File: src/rtl/shift_seq_if.sv
// shift_seq_if: start/done request bus between the CPU control unit and the iterative shifter.
interface shift_seq_if;
    logic        start;
    logic [1:0]  op;
    logic [31:0] A;
    logic [4:0]  shamt;
    logic        busy;
    logic        done;
    logic [31:0] res;
    logic        stall;
    modport master (output start, op, A, shamt, input busy, done, res, stall);
    modport slave  (input start, op, A, shamt, output busy, done, res, stall);
endinterface

File: src/rtl/shift_seq.sv
// shift_seq: multi-cycle sll/srl/sra unit shifting up to STEP bits per cycle.
// Define SHIFT_ROTATE_EN to make op=11 rotate right; otherwise op=11 behaves as srl.
module shift_seq #(
    parameter int STEP = 1
) (
    input logic       clk,
    input logic       rst,
    shift_seq_if.slave bus
);
    typedef enum logic [1:0] {IDLE, RUN, DONE} state_t;
    localparam logic [5:0] STEP6 = 6'(STEP);
    state_t      state_q, state_d;
    logic [31:0] acc_q, acc_d, res_q, res_d, sh_v, srl_v;
    logic [4:0]  rem_q, rem_d;
    logic [1:0]  op_q, op_d;
    logic        done_q, busy_q;
    logic [5:0]  k;
    // 6-bit compare so STEP=32 cannot wrap against the 5-bit remainder
    assign k = ({1'b0, rem_q} < STEP6) ? {1'b0, rem_q} : STEP6;
`ifdef SHIFT_ROTATE_EN
    assign srl_v = op_q == 2'b11 ? (acc_q >> k) | (acc_q << (6'd32 - k)) : acc_q >> k;
`else
    assign srl_v = acc_q >> k;
`endif
    assign sh_v = op_q == 2'b00 ? acc_q << k :
                  op_q == 2'b10 ? 32'($signed(acc_q) >>> k) : srl_v;
    always_comb begin
        state_d = state_q;
        acc_d   = acc_q;
        rem_d   = rem_q;
        op_d    = op_q;
        if (state_q == IDLE && bus.start) begin
            acc_d   = bus.A;
            rem_d   = bus.shamt;
            op_d    = bus.op;
            state_d = bus.shamt == 5'd0 ? DONE : RUN;
        end else if (state_q == RUN) begin
            acc_d   = sh_v;
            rem_d   = rem_q - k[4:0];
            state_d = ({1'b0, rem_q} <= STEP6) ? DONE : RUN;
        end else if (state_q == DONE) begin
            state_d = IDLE;
        end
    end
    // DONE is only ever entered from IDLE or RUN, so this captures the final acc once
    assign res_d = state_d == DONE ? acc_d : res_q;
    always_ff @(posedge clk or posedge rst) begin
        if (rst) begin
            state_q <= IDLE;
            acc_q   <= '0;
            rem_q   <= '0;
            op_q    <= '0;
            res_q   <= '0;
            done_q  <= 1'b0;
            busy_q  <= 1'b0;
        end else begin
            state_q <= state_d;
            acc_q   <= acc_d;
            rem_q   <= rem_d;
            op_q    <= op_d;
            res_q   <= res_d;
            done_q  <= state_d == DONE;
            busy_q  <= state_d != IDLE;
        end
    end
    assign bus.busy  = busy_q;
    assign bus.done  = done_q;
    assign bus.res   = res_q;
    assign bus.stall = (state_q == IDLE && bus.start) || state_q == RUN;
endmodule

File: src/flat_wrapper.sv
// flat-port wrapper written by rule: the top's interface ports become plain ports
module shift_seq_flat 
#(
    parameter int STEP = 1
)
  (clk, rst, bus_start, bus_op, bus_A, bus_shamt, bus_busy, bus_done, bus_res, bus_stall);
  shift_seq_if bus_i ();
  input logic clk;
  input logic rst;
  input wire logic [$bits(bus_i.start)-1:0] bus_start;
  input wire logic [$bits(bus_i.op)-1:0] bus_op;
  input wire logic [$bits(bus_i.A)-1:0] bus_A;
  input wire logic [$bits(bus_i.shamt)-1:0] bus_shamt;
  output wire logic [$bits(bus_i.busy)-1:0] bus_busy;
  output wire logic [$bits(bus_i.done)-1:0] bus_done;
  output wire logic [$bits(bus_i.res)-1:0] bus_res;
  output wire logic [$bits(bus_i.stall)-1:0] bus_stall;
  assign bus_i.start = bus_start;
  assign bus_i.op = bus_op;
  assign bus_i.A = bus_A;
  assign bus_i.shamt = bus_shamt;
  assign bus_busy = bus_i.busy;
  assign bus_done = bus_i.done;
  assign bus_res = bus_i.res;
  assign bus_stall = bus_i.stall;
  shift_seq #(.STEP(STEP)) u_core (.clk(clk), .rst(rst), .bus(bus_i));
endmodule
File: config.mk
export PLATFORM = ihp-sg13g2
export DESIGN_NAME = shift_seq_flat
export DESIGN_NICKNAME = d
export VERILOG_FILES = /design/src/rtl/shift_seq_if.sv /design/src/rtl/shift_seq.sv /design/src/flat_wrapper.sv
export SDC_FILE = /design/constraint.sdc
export NUM_CORES = 1
export LEC_CHECK = 0
export BUFFER_PORTS_ARGS = -buffer_cell sg13g2_buf_4
export CAP_MARGIN = 20
export CORE_ASPECT_RATIO = 2
export CORE_UTILIZATION = 45
export DETAILED_ROUTE_END_ITERATION = 10
export PLACE_DENSITY = 0.66
export SLEW_MARGIN = 5
export SYNTH_ARGS = -nofsm -noshare
export SYNTH_HDL_FRONTEND = slang
export SYNTH_SLANG_ARGS = --single-unit
File: constraint.sdc
create_clock -name clk -period 2.2 [get_ports clk]
set_input_delay 0.22 -clock clk [delete_from_list [all_inputs] [get_ports clk]]
set_output_delay 0.22 -clock clk [all_outputs]
set_load 0.05 [all_outputs]
# [Word-level counts from Yosys, hierarchy flattened]
# Index checks and enable logic that the tools add are counted.
# W data, S select, Z words.
[word_totals] register_bits=75 latchBits=0 ram_bits=0 mem_bits_ro=0 output_inout_bits=35 n_memories=0
[op_classes] add_sub_neg=1 multipliers=0 div=0 n_lt_le_gt_ge=2 n_eq_ne=4 shift=3 muxes=12 n_bitwise=0 n_reduce_logical=7
[ops] operator="$mux W32" n=4
[ops] operator="$shl A32 B6 Y32" n=1
[ops] operator="$shr A32 B6 Y32" n=1
[ops] operator="$sshr A32 B6 Y32" n=1
[ops] operator="$mux W5" n=3
[ops] operator="$mux W2" n=5
[ops] operator="$eq A2 B2 Y1 const B" n=3
[ops] operator="$le A5 B1 Y1 const B" n=1
[ops] operator="$logic_not A5 Y1" n=1
[ops] operator="$lt A5 B1 Y1 const B" n=1
[ops] operator="$sub A5 B5 Y5" n=1
[ops] operator="$logic_not A2 Y1" n=2
[ops] operator="$reduce_bool A2 Y1" n=2
[ops] operator="$eq A2 B1 Y1 const B" n=1
[ops] operator="$logic_and A1 B1 Y1" n=1
[ops] operator="$logic_or A1 B1 Y1" n=1

# [Depth between registers and ports, before layout]
# Gate-level depths: netlist of run 1.
[logic_depth] ltp_word=7 depth_mapped=7 ltp_nobuf=5

# [Least setup slack after synthesis of run 1]
# No wires, ideal clock.
[synth_timing] path_type="flip-flop to flip-flop" start="register u_core.state_q[0]" end="register u_core.rem_q[3]" setup_time_ns=0.131 arrival_ns=1.104 required_time_ns=2.069 slack_ns=0.965 path_stages_with_launch=6 synth_period_minus_slack_ns=1.235 cell_sequence="dfrbpq_1 -> buf_1 -> nor2_1 -> nor2_1 -> a22oi_1 -> o21ai_1"
[synth_between] elab_chain_cells=3 word_cells_on_any_way=5 classes_between="eq/ne (1); mux (1); reduce/logical (3)"
[synth_rtl] element="start, declared" line="shift_seq.sv:12" text="state_t state_q, state_d;"
[synth_rtl] element="start signal, assigned" line="shift_seq.sv:57" text="state_q <= state_d;"
[synth_rtl] element="$logic_not A2 Y1" line="shift_seq.sv:32" text="if (state_q == IDLE && bus.start) begin"
[synth_rtl] element="$logic_and A1 B1 Y1" line="shift_seq.sv:32"
[synth_rtl] element="$mux W5 / $reduce_bool A2 Y1 (equally long branches)"
[synth_rtl] element="end signal, assigned" line="shift_seq.sv:59" text="rem_q <= rem_d;"
[synth_rtl] element="end, declared" line="shift_seq.sv:14" text="logic [4:0] rem_q, rem_d;"
# Several ways; a longest one is shown, not always the timed one.
# A chain may end at the register's enable or synchronous reset.

# [Final worst setup path of run 1]
[layout_timing] start="register u_core.state_q[0]" end="register u_core.res_q[29] (netlist: u_core.bus.res[29])"
[layout_between] elab_chain_cells=5 word_cells_on_any_way=10 classes_between="eq/ne (3); mux (5); reduce/logical (2)"
[layout_rtl] element="$eq A2 B2 Y1" line="shift_seq.sv:41" text="end else if (state_q == DONE) begin"
[layout_rtl] element="$mux W2" line="shift_seq.sv:41"
[layout_rtl] element="$mux W2" line="shift_seq.sv:37" text="end else if (state_q == RUN) begin"
[layout_rtl] element="$mux W2" line="shift_seq.sv:32"
[layout_rtl] element="$eq A2 B2 Y1" line="shift_seq.sv:46" text="assign res_d = state_d == DONE ? acc_d : res_q;"
[layout_rtl] element="end signal, assigned" line="shift_seq.sv:61" text="res_q <= res_d;"
[layout_rtl] element="end, declared" line="shift_seq.sv:13" text="logic [31:0] acc_q, acc_d, res_q, res_d, sh_v, srl_v;"
# Several ways; a longest one is shown, not always the timed one.

==> impl_summary.md, run 1 <==
Power
In this run the static leakage power is 450 nW. The power per cell area is 847 nW/um^2. The final total power is 7.37 mW. Across the VDD grid, the largest voltage drop is 7.75 mV.

Synthesis
For this run, the number of Yosys warnings is 1. Sequential elements use 54.0% of the synthesized area. The register bit total from synthesis is 75. Yosys attributes the largest share of cell area to dfrbpq_1, mux2_1, buf_8. Synthesis produced 283 cells. In this run the cell area of the synthesized design comes to 6800 sq um.

Of all cell types, the one taking the most synthesized area is dfrbpq_1. The average instance in the mapped netlist occupies 24.0 sq um. The fraction of synthesized cell area taken by the top area cell type is 54.0%.

The number of nets in the synthesized netlist is 325. The distinct cell type count after synthesis is 27.

Global route
The largest net degree at the start of global routing is 17. The number of global-route vias before repair is 2,723. The overall routing resource usage is 6.98%. The leftover overflow at the end of global routing is 0. The first global-routing pass estimated 19.1 mm of wire. The number of antenna violations at the first check in global routing is 0.

Critical path
The required time reported for the critical path endpoint is 2.37 ns. The startpoint of the worst register-to-register path is u_core.state_q[0]. The critical path starts at u_core.state_q[0]. The number of cell instances on the worst register-to-register path is 7. The kind of start point of the critical path is a flop.

The worst setup path is captured at a flop. The reg-to-reg endpoint is u_core.bus.res[29]. At the worst endpoint, the arrival time is 1.78 ns.

The type of the setup path with the least slack is reg2reg. Across all register-to-register paths, the minimum setup slack is 0.59 ns. In this run the worst path has a maximum fanout of 8. The capturing instance or port of the critical path is u_core.bus.res[29].

Clocking
The number of buffers created by CTS is 17. The number of buffers inserted for hold repair after clock tree synthesis is 0. The insertion delay to the later sink of the worst-skew pair is 0.29 ns. TritonCTS built the clock tree. The total of cells resized after clock tree synthesis is 0. The H-tree depth reported by CTS is 4. Clock-pin slew was measured on the worst setup and hold paths at 0.03 ns. Counting every sink on the clock net gives 75. The number of buffers on the longest clock path is 2.

The count of buffers added by post-CTS timing repair for setup is 0. In this run the clock root is driven by a buf_8.

Die
In this run the core area contains 45 standard-cell rows. The height of the die is 209 microns. The horizontal die dimension is 122 microns. The area of the die is 25,500 sq um.

The number of placed I/O pins is 77. The area inside the core boundary is 14,700 sq um. The flow inserted 0 tap cells.

The starting density of the core is 46.3%.

Route
The routed length on Metal4 is 131 microns. The routed via count is 2,441. Summed over all layers, the routed wires come to 12.1 mm. The detailed-routing wirelength on Metal2 is 7.12 mm. In this run, the number of DRC markers left after iteration 0 of detailed routing was 110.

The first detailed-routing pass took 4 iterations. The residual antenna-violating net count after detailed routing is 0. The total length of routed Metal3 wires is 4.90 mm. Dividing the detail-routed wire length by the instance count gives 30.4 microns.

The per-cell via count in the routed design is 6.12. In the routed design, unresolved DRC markers number 0.

Outcome
The final reports fail on max-fanout violations. The run finished, with violations left.

Timing
The total of endpoints with negative setup slack in the final report is 0. The number of pins exceeding their max-slew limit in the final report is 0. The highest clock rate is 621 MHz.

The final hold violation count is 0. On the final layout, the worst clock skew is 0.00711 ns. In the finished design, the share of the clock period the worst path needs comes to 73.2%.

The max-fanout violation count is 1. The worst path needs 1.61 ns of the cycle, external delays included. The headroom to the max-slew limit is 88.6%.

The slew at the pin closest to its max-slew limit is 0.285 ns. Setup repair after global routing left no endpoint under its margin. The final-layout setup total negative slack is 0 ns.

Finish
Relative to the synthesized area, the layout overhead comes to 27.9%. Summing all non-filler instances in the final layout gives an area of 8700 sq um. Cells with a size suffix above 1 make up 26.8% of the layout. The antenna diode instance count is 0. The number of nets in the layout is 438.

Placed design
The total of buffers placed on input and output ports is 76. The routability-driven placement congestion ratio is 0.499. In this run the cell area measured after placement is 7930 sq um. Once detailed placement completed, the half-perimeter wirelength came to 9.67 mm.

Job
The number of max-cap violations is 0.

Hold path
The class of the worst hold path is in2reg.
cells in the final DEF (no fill, tap or decap), types with 2 or more instances in the layout:
| master | Yosys | layout |
|---|---|---|
| mux2_2 | 2 | 2 |
| buf_4 | 1 | 76 |
| nand2b_1 | 9 | 9 |
| nand3_1 | 2 | 2 |
| mux2_1 | 121 | 121 |
| buf_16 | 0 | 16 |
| nor2b_1 | 3 | 3 |
| o21ai_1 | 11 | 11 |
| nor2_2 | 2 | 2 |
| dfrbpq_1 | 75 | 75 |
| a22oi_1 | 4 | 4 |
| nor4_2 | 2 | 2 |
| a21oi_1 | 7 | 7 |
| buf_2 | 6 | 3 |
| nor4_1 | 2 | 2 |
| a21oi_2 | 2 | 2 |
| nor2_1 | 11 | 11 |
| nand2_1 | 5 | 5 |
| buf_1 | 1 | 29 |
| inv_1 | 4 | 9 |
worst min-delay path by stage:
stage / start / to / slack [ns] / cells past startpoint
finish: bus_op[0] / u_core.op_q[0] / 0.12 / 2
global route: bus_op[0] / u_core.op_q[0] / 0.08 / 2
CTS: bus_op[0] / u_core.op_q[0] / 0.10 / 2
detailed placement: u_core.bus.res[0] / u_core.bus.res[0] / 0.29 / 2
global placement: u_core.bus.res[0] / u_core.bus.res[0] / 0.29 / 2
floorplan: u_core.rem_q[4] / u_core.rem_q[4] / 0.31 / 2
routing by layer:
layer	global-route usage, %	vias to the layer above	share of wire, %
Metal4	0	0	1.1
Metal2	18.1	1098	59
Metal1	-	1315	-
Metal3	10.4	28	40
Metal5	0	-	0
registers in the layout, indices dropped and copies added (netlist names):
| signal | flops |
|---|---|
| u_core.bus.done | 1 |
| u_core.state_q | 2 |
| u_core.op_q | 2 |
| u_core.bus.res | 32 |
| u_core.acc_q | 32 |
| u_core.bus.busy | 1 |
| u_core.rem_q | 5 |
power breakdown:
| group | internal [mW] | switching [mW] |
|---|---|---|
| registers | 2.78 | 0.295 |
| logic | 1.49 | 1.28 |
| clock network | 1.09 | 0.438 |
Yosys cell counts:
master / count
nand2b_1: 9
buf_1: 1
nand2_1: 5
nor2b_2: 1
a221oi_1: 1
nor4_1: 2
buf_4: 1
nor3_2: 1
mux2_1: 121
and4_1: 1
nor2_2: 2
inv_1: 4
mux2_2: 2
nor3_1: 1
o21ai_1: 11
buf_8: 6
a21oi_2: 2
inv_2: 1
a21oi_1: 7
nor2_1: 11
a21o_1: 1
nor2b_1: 3
buf_2: 6
nand3_1: 2
nor4_2: 2
dfrbpq_1: 75
a22oi_1: 4
logic make-up (layout without fill, tap and decap cells):
kind of cell | Yosys count | in the layout | share of synthesized area, %
buffers and inverters | 19 | 135 | 3.63
AND/OR/NAND/NOR | 40 | 40 | 5.63
multiplexers | 123 | 123 | 32.9
AO/OA/AOI/OAI | 26 | 26 | 3.87
flip-flops | 75 | 75 | 54.0
metrics by stage:
| stage | hold slack (ns) | setup slack, ns | cells | utilization [%] |
|---|---|---|---|---|
| after floorplan | 0.315 | 0.468 | 283 | - |
| after global placement | 0.294 | 0.638 | 377 | 53.9 |
| after detailed placement | 0.287 | 0.608 | 377 | 53.9 |
| after CTS | 0.102 | 0.601 | 399 | 59.2 |
| after global routing | 0.0845 | 0.501 | 399 | 59.2 |
| final | 0.117 | 0.590 | 399 | 59.2 |
final cells by class:
type	count	area, sq um
fill	731	5990
sequential	75	3670
inverter	5	29.0
multi-input combinational	189	2880
clock inverter	5	27.2
timing repair buffer	108	1340
clock buffer	17	749
critical path, cell delays in order, from the launching register on:
cell,delay (ns)
dfrbpq_1,0.22
buf_1,0.16
nor2b_2,0.12
nand3_1,0.16
a21oi_2,0.18
buf_2,0.20
buf_1,0.23
mux2_1,0.22
(Power assumes the default switching activity.)
==> run 2: changes to the inputs <==
clock period = 1.7 ns   (was 2.2 ns; I/O delays follow)
==> impl_summary.md, run 2 (synthesized netlist as in run 1, its figures left out) <==
Critical path
The instance count on the critical path came to 6 (was 7). The combined buffer and inverter count along the critical path is 2 (was 3). The reg-to-reg endpoint is u_core.bus.res[10] (was u_core.bus.res[29]). The type of the setup path with the least slack was reg2reg (unchanged).

The capturing element type of the critical path was a flop (unchanged). The number of cell instances on the worst register-to-register path came to 6 (was 7). The internal reg-to-reg setup slack is 0.26 ns (was 0.59 ns). The slowest library cell on the worst path is nor4_2 (was buf_1). The startpoint of the worst register-to-register path is u_core.rem_q[2] (was u_core.state_q[0]). The arrival time at the worst endpoint is 1.61 ns (was 1.78 ns). The kind of cell with the highest combined delay on the critical path is simple AND/OR/NAND/NOR gates (was buffers and inverters). The highest cell delay on the worst timing path came to 0.28 ns (was 0.23 ns). The critical-path maximum fanout is 8 (unchanged). Cells along the critical path: nor4_2, nand2_1, a21oi_2, buf_2, buf_1, mux2_1 (was buf_1, nor2b_2, nand3_1, a21oi_2, buf_2, buf_1, mux2_1).

The kind of start point of the critical path is a flop (unchanged). The required time reported for the critical path endpoint came to 1.87 ns (was 2.37 ns).

Hold path
The beginning of the worst hold path is bus_shamt[4] (was bus_op[0]). The class of the worst hold path is in2reg (unchanged). The instance count along the most critical hold path is 3 (was 2). The terminating pin of the worst hold path is u_core.rem_q[4] (was u_core.op_q[0]).

Clocking
The number of buffers inserted for hold repair after clock tree synthesis is 0 (unchanged). The clock root buffer was buf_8 (unchanged). The CTS tree is built (unchanged). The H-tree depth reported by CTS is 4 (unchanged). The total of cells resized after clock tree synthesis came to 0 (unchanged). The number of buffers created by CTS is 17 (unchanged). The count of buffers added by post-CTS timing repair for setup was 0 (unchanged).

The clock transition time at the flip-flop clock pins of the worst setup and hold paths is 0.03 ns (about the same). The insertion delay to the later sink of the worst-skew pair was 0.29 ns (about the same). The number of buffers on the longest clock path was 2 (unchanged). The clock sink count came to 75 (unchanged).

Route
The starting DRC count in detailed routing came to 114 (was 110). The DRC violation count after routing is 0 (unchanged). The total wire length after detailed routing is 12.4 mm (was 12.1 mm). The per-cell via count in the routed design is 6.01 (was 6.12). The detailed-route wire length per cell is 30.5 microns (was 30.4 microns).

The length of the first detailed-routing pass in iterations is 4 (unchanged). The routed via count is 2,442 (was 2,441). The residual antenna-violating net count after detailed routing came to 0 (unchanged).

Timing
The final setup skew is 0.00653 ns (was 0.00711 ns). The highest clock rate is 696 MHz (was 621 MHz). The headroom to the max-slew limit came to 88.7% (was 88.6%).

The number of pins exceeding their max-slew limit in the final report is 0 (unchanged). The final-layout setup total negative slack was 0 ns (unchanged). The time the worst path needs with I/O delays and setup is 1.44 ns (was 1.61 ns).

The slew at the pin closest to its max-slew limit is 0.284 ns (was 0.285 ns). The max-fanout violation count is 1 (unchanged). The total of endpoints with negative setup slack in the final report is 0 (unchanged). Setup repair after global routing missed its margin: false (unchanged). The final hold violation count is 0 (unchanged). The final critical-path share of the clock period came to 84.6% (was 73.2%).

Die
The area of the die is 25,500 sq um (unchanged). The number of placed I/O pins was 77 (unchanged). The number of well taps is 0 (unchanged). The starting density of the core is 46.3% (unchanged). The area inside the core boundary is 14,700 sq um (unchanged). The number of standard-cell rows in the floorplan is 45 (unchanged). The height of the die is 209 microns (unchanged). The horizontal die dimension is 122 microns (unchanged).

Placed design
The routability-driven placement congestion ratio came to 0.496 (was 0.499). The total of buffers placed on input and output ports is 76 (unchanged). The post-placement cell area is 7990 sq um (was 7930 sq um).

The half-perimeter wire length after detailed placement is 9.94 mm (was 9.67 mm).

Finish
The area of combinational cells with multiple inputs is 2880 sq um (unchanged). The synthesis-to-layout area growth is 28.9% (was 27.9%). The combined flip-flop and latch cell area is 3670 sq um (unchanged).

The fill cell instance count of the final layout is 759 (was 731). The fraction of final layout cells sized beyond drive strength 1 is 26.8% (about the same). The antenna diode instance count is 0 (unchanged). The finished layout cell area is 8770 sq um (was 8700 sq um).

Most used cells in the layout excluding fill and tap cells: mux2_1, buf_4, dfrbpq_1, buf_1, buf_16 (unchanged). The number of nets in the layout is 445 (was 438). The commonest non-fill, non-tap cell in the layout was mux2_1 (unchanged).

Job
The number of max-cap violations is 0 (unchanged).

Global route
The largest net degree at the start of global routing is 17 (unchanged). The wire length of the first global-routing pass is 19.1 mm (about the same). The overall routing resource usage was 7.03% (was 6.98%). The leftover overflow at the end of global routing is 0 (unchanged). The number of antenna violations at the first check in global routing was 0 (unchanged).

The number of global-route vias before repair is 2,687 (was 2,723).

Outcome
Failing checks: max-fanout violations (unchanged). Status: finished with violations (unchanged).

Power
The worst-case vdd ir drop is 7.93 mV (was 7.75 mV). The static leakage is 441 nW (was 450 nW). The power per cell area is 1090 nW/um^2 (was 847 nW/um^2).
-- run 2: cell count changes in the layout (fill, tap and decap cells not counted), sizes merged --
cell | previous run | this run
buf | 125 | 132
-- run 2: tightest hold or removal path, delay by kind of cell --
kind            cells  cell delay [ns]
compound gates      1             0.07
buf+inv             2             0.09
-- run 2: final cells by class --
| cell class | count | share of cell area [%] |
|---|---|---|
| sequential | 75 | 41.9 |
| multi-input combinational | 189 | 32.9 |
| timing repair buffer | 115 | 16.1 |
| clock buffer | 17 | 8.54 |
| inverter | 5 | 0.331 |
| clock inverter | 5 | 0.310 |
-- run 2: worst max-delay path by stage --
stage	from	endpoint
2_1_floorplan	rst	u_core.acc_q[0]
3_3_place_gp	u_core.rem_q[2]	u_core.bus.res[10]
3_5_place_dp	u_core.rem_q[2]	u_core.bus.res[8]
4_1_cts	u_core.rem_q[2]	u_core.bus.res[10]
5_1_grt	u_core.rem_q[2]	u_core.bus.res[11]
6_report	u_core.rem_q[2]	u_core.bus.res[10]
-- run 2: through the flow --
| stage | hold WS [ns] | cells | utilization, % | setup WS, ns | power [mW] |
|---|---|---|---|---|---|
| floorplan | 0.295 | 283 | - | 0.0177 | 6.73 |
| global placement | 0.285 | 384 | 54.4 | 0.278 | 7.57 |
| detailed placement | 0.289 | 384 | 54.4 | 0.266 | 7.61 |
| CTS | 0.0586 | 406 | 59.7 | 0.232 | 9.61 |
| global route | 0.0512 | 406 | 59.7 | 0.146 | 9.98 |
| finish | 0.0739 | 406 | 59.7 | 0.263 | 9.53 |
-- run 2: where the power goes --
group	switching, mW	internal [mW]	total (mW)
Sequential	0.390	3.60	3.99
Combinational	1.62	1.94	3.56
Clock	0.564	1.41	1.98
Total	2.58	6.96	9.53
-- run 2: metal layers --
layer   GRT usage [%]  vias up  wire length (microns)
Metal1              -     1329                      -
Metal2           18.6     1079                   7320
Metal3           10.2       32                   4920
Metal4              0        2                    150
Metal5              0        -                     14
==> run 3: changes to the inputs <==
PLACE_DENSITY = 0.69   (was 0.66)
clock period = 1.3 ns   (was 1.7 ns; I/O delays follow)
==> impl_summary.md, run 3 (synthesized netlist as in run 1, its figures left out) <==
Critical path
The number of cell instances on the worst register-to-register path is 7 (was 6). The arrival time at the worst endpoint was 1.40 ns (was 1.61 ns). The capturing element type of the critical path is a flop (unchanged). The startpoint of the worst register-to-register path is u_core.op_q[0] (was u_core.rem_q[2]). The kind of start point of the critical path was a flop (unchanged). The required time reported for the critical path endpoint is 1.48 ns (was 1.87 ns).

The type of the setup path with the least slack is reg2reg (unchanged). The critical-path maximum fanout is 7 (was 8). The reg-to-reg endpoint is u_core.bus.res[26] (was u_core.bus.res[10]).

The capturing instance or port of the critical path is u_core.bus.res[26] (was u_core.bus.res[10]). The internal reg-to-reg setup slack is 0.08 ns (was 0.26 ns). The first element of the critical path is u_core.op_q[0] (was u_core.rem_q[2]).

Power
The power per cell area is 1410 nW/um^2 (was 1090 nW/um^2). The worst-case vdd ir drop is 15.0 mV (was 7.93 mV). The final total power is 12.8 mW (was 9.53 mW). The static leakage is 435 nW (was 441 nW).

Placed design
The post-placement cell area is 8220 sq um (was 7990 sq um). The routability-driven placement congestion ratio is 0.516 (was 0.496). The half-perimeter wire length after detailed placement is 9.74 mm (was 9.94 mm). The total of buffers placed on input and output ports is 76 (unchanged).

Clocking
The number of buffers created by CTS came to 17 (unchanged). The clock sink count came to 75 (unchanged). The clock root buffer is buf_8 (unchanged). The insertion delay to the later sink of the worst-skew pair is 0.30 ns (was 0.29 ns).

The H-tree depth reported by CTS is 4 (unchanged). The CTS tree is built (unchanged). The clock transition time at the flip-flop clock pins of the worst setup and hold paths is 0.03 ns (about the same). The number of buffers on the longest clock path is 2 (unchanged).

Finish
The antenna diode instance count was 0 (unchanged). The fill cell instance count of the final layout is 715 (was 759). The fraction of final layout cells sized beyond drive strength 1 came to 30.7% (was 26.8%). The number of nets in the layout is 459 (was 445).

The synthesis-to-layout area growth is 33.2% (was 28.9%). Most used cells in the layout excluding fill and tap cells: mux2_1, buf_4, dfrbpq_1, buf_1, buf_16 (unchanged). The finished layout cell area is 9060 sq um (was 8770 sq um). The commonest non-fill, non-tap cell in the layout is mux2_1 (unchanged).

Route
The residual antenna-violating net count after detailed routing came to 0 (unchanged). The per-cell via count in the routed design came to 5.98 (was 6.01). The total wire length after detailed routing is 12.1 mm (was 12.4 mm). The length of the first detailed-routing pass in iterations is 4 (unchanged).

The starting DRC count in detailed routing is 128 (was 114). The DRC violation count after routing was 0 (unchanged). The routed via count is 2,510 (was 2,442). The detailed-route wire length per cell is 28.8 microns (was 30.5 microns).

Die
The number of placed I/O pins is 77 (unchanged). The area of the die was 25,500 sq um (unchanged). The starting density of the core was 46.3% (unchanged). The horizontal die dimension is 122 microns (unchanged). The area inside the core boundary is 14,700 sq um (unchanged). The height of the die is 209 microns (unchanged).

The number of well taps came to 0 (unchanged). The number of standard-cell rows in the floorplan came to 45 (unchanged).

Outcome
Failing checks: max-fanout violations (unchanged). Status: finished with violations (unchanged).

Hold path
The class of the worst hold path is in2reg (unchanged).

Timing
Setup repair after global routing missed its margin: true (was false). The max-fanout violation count is 1 (unchanged). The time the worst path needs with I/O delays and setup is 1.22 ns (was 1.44 ns). The final hold violation count is 0 (unchanged). The slew at the pin closest to its max-slew limit was 0.247 ns (was 0.284 ns). The highest clock rate is 817 MHz (was 696 MHz). The final critical-path share of the clock period is 94.2% (was 84.6%). The total of endpoints with negative setup slack in the final report is 0 (unchanged). The number of pins exceeding their max-slew limit in the final report is 0 (unchanged). The final setup skew is 0.0100 ns (was 0.00653 ns). The final-layout setup total negative slack came to 0 ns (unchanged). The headroom to the max-slew limit is 90.1% (was 88.7%).

Global route
The number of global-route vias before repair is 2,710 (was 2,687). The wire length of the first global-routing pass is 18.8 mm (was 19.1 mm). The leftover overflow at the end of global routing was 0 (unchanged). The largest net degree at the start of global routing is 17 (unchanged). The number of antenna violations at the first check in global routing is 0 (unchanged). The overall routing resource usage is 6.82% (was 7.03%).

Job
The number of max-cap violations is 0 (unchanged).
-- run 3: cell count changes in the layout (fill, tap and decap cells not counted), moves of 2 or more --
cell / previous run / this run
buf_1: 34 / 29
buf_2: 4 / 8
buf_4: 76 / 82
buf_8: 2 / 9
dlygate4sd3_1: 0 / 2
-- run 3: per-stage QoR --
| stage | instances | hold WS [ns] | setup WS [ns] | util (%) |
|---|---|---|---|---|
| after floorplan | 283 | 0.255 | 0.0648 | - |
| after global placement | 395 | 0.282 | 0.0716 | 56.0 |
| after detailed placement | 395 | 0.292 | 0.0491 | 56.0 |
| after CTS | 417 | 0.00849 | 0.0386 | 61.3 |
| after global routing | 420 | 0.0150 | -0.00657 | 61.7 |
| final | 420 | 0.0373 | 0.0754 | 61.7 |
-- run 3: what timing repair did --
action / in CTS / in global routing
resized for setup: 2 / 3
hold buffers: 0 / 2
gates cloned: 0 / 0
setup endpoints to repair: 1 / 3
pin swaps: 0 / 1
setup buffers: 0 / 1
endpoints found under the hold margin: 0 / 2
-- run 3: worst min-delay path by stage --
stage                       start  slack, ns                  to  cells past startpoint
2_1_floorplan        bus_shamt[4]       0.25     u_core.rem_q[4]                      2
4_1_cts                 bus_op[0]      0.008      u_core.op_q[0]                      2
3_5_place_dp   u_core.bus.res[31]       0.29  u_core.bus.res[31]                      2
5_1_grt                 bus_A[22]       0.02    u_core.acc_q[22]                      2
3_3_place_gp   u_core.bus.res[31]       0.28  u_core.bus.res[31]                      2
6_report             bus_shamt[4]       0.04     u_core.rem_q[4]                      3
-- run 3: per-layer routing --
metal | routed length, microns | vias up | part of all wire [%] | GRT usage [%]
Metal1 | - | 1364 | - | -
Metal2 | 7170 | 1111 | 59 | 18.4
Metal3 | 4690 | 35 | 39 | 9.46
Metal4 | 228 | 0 | 1.9 | 0.156
Metal5 | 0 | - | 0 | 0
-- run 3: final cells by class --
type / instances / area, sq um / share of cell area, %
Timing Repair Buffer: 129 / 1690 / 18.7
Clock inverter: 5 / 27.2 / 0.300
Sequential cell: 75 / 3680 / 40.6
Inverter: 5 / 30.8 / 0.340
Multi-Input combinational cell: 189 / 2880 / 31.8
Clock buffer: 17 / 749 / 8.27
-- run 3: worst max-delay path: stages, from the launching register on --
cell,delay [ns]
dfrbpq_1,0.19
nor2_2,0.13
buf_4,0.16
buf_1,0.10
mux2_1,0.16
mux2_1,0.12
mux2_1,0.13
mux2_1,0.11
-- run 3: power by group --
part | switching (mW) | total [mW] | internal, mW
sequential | 0.467 | 5.17 | 4.71
clock | 0.744 | 2.59 | 1.85
combinational | 2.22 | 5.03 | 2.81
total | 3.43 | 12.8 | 9.36
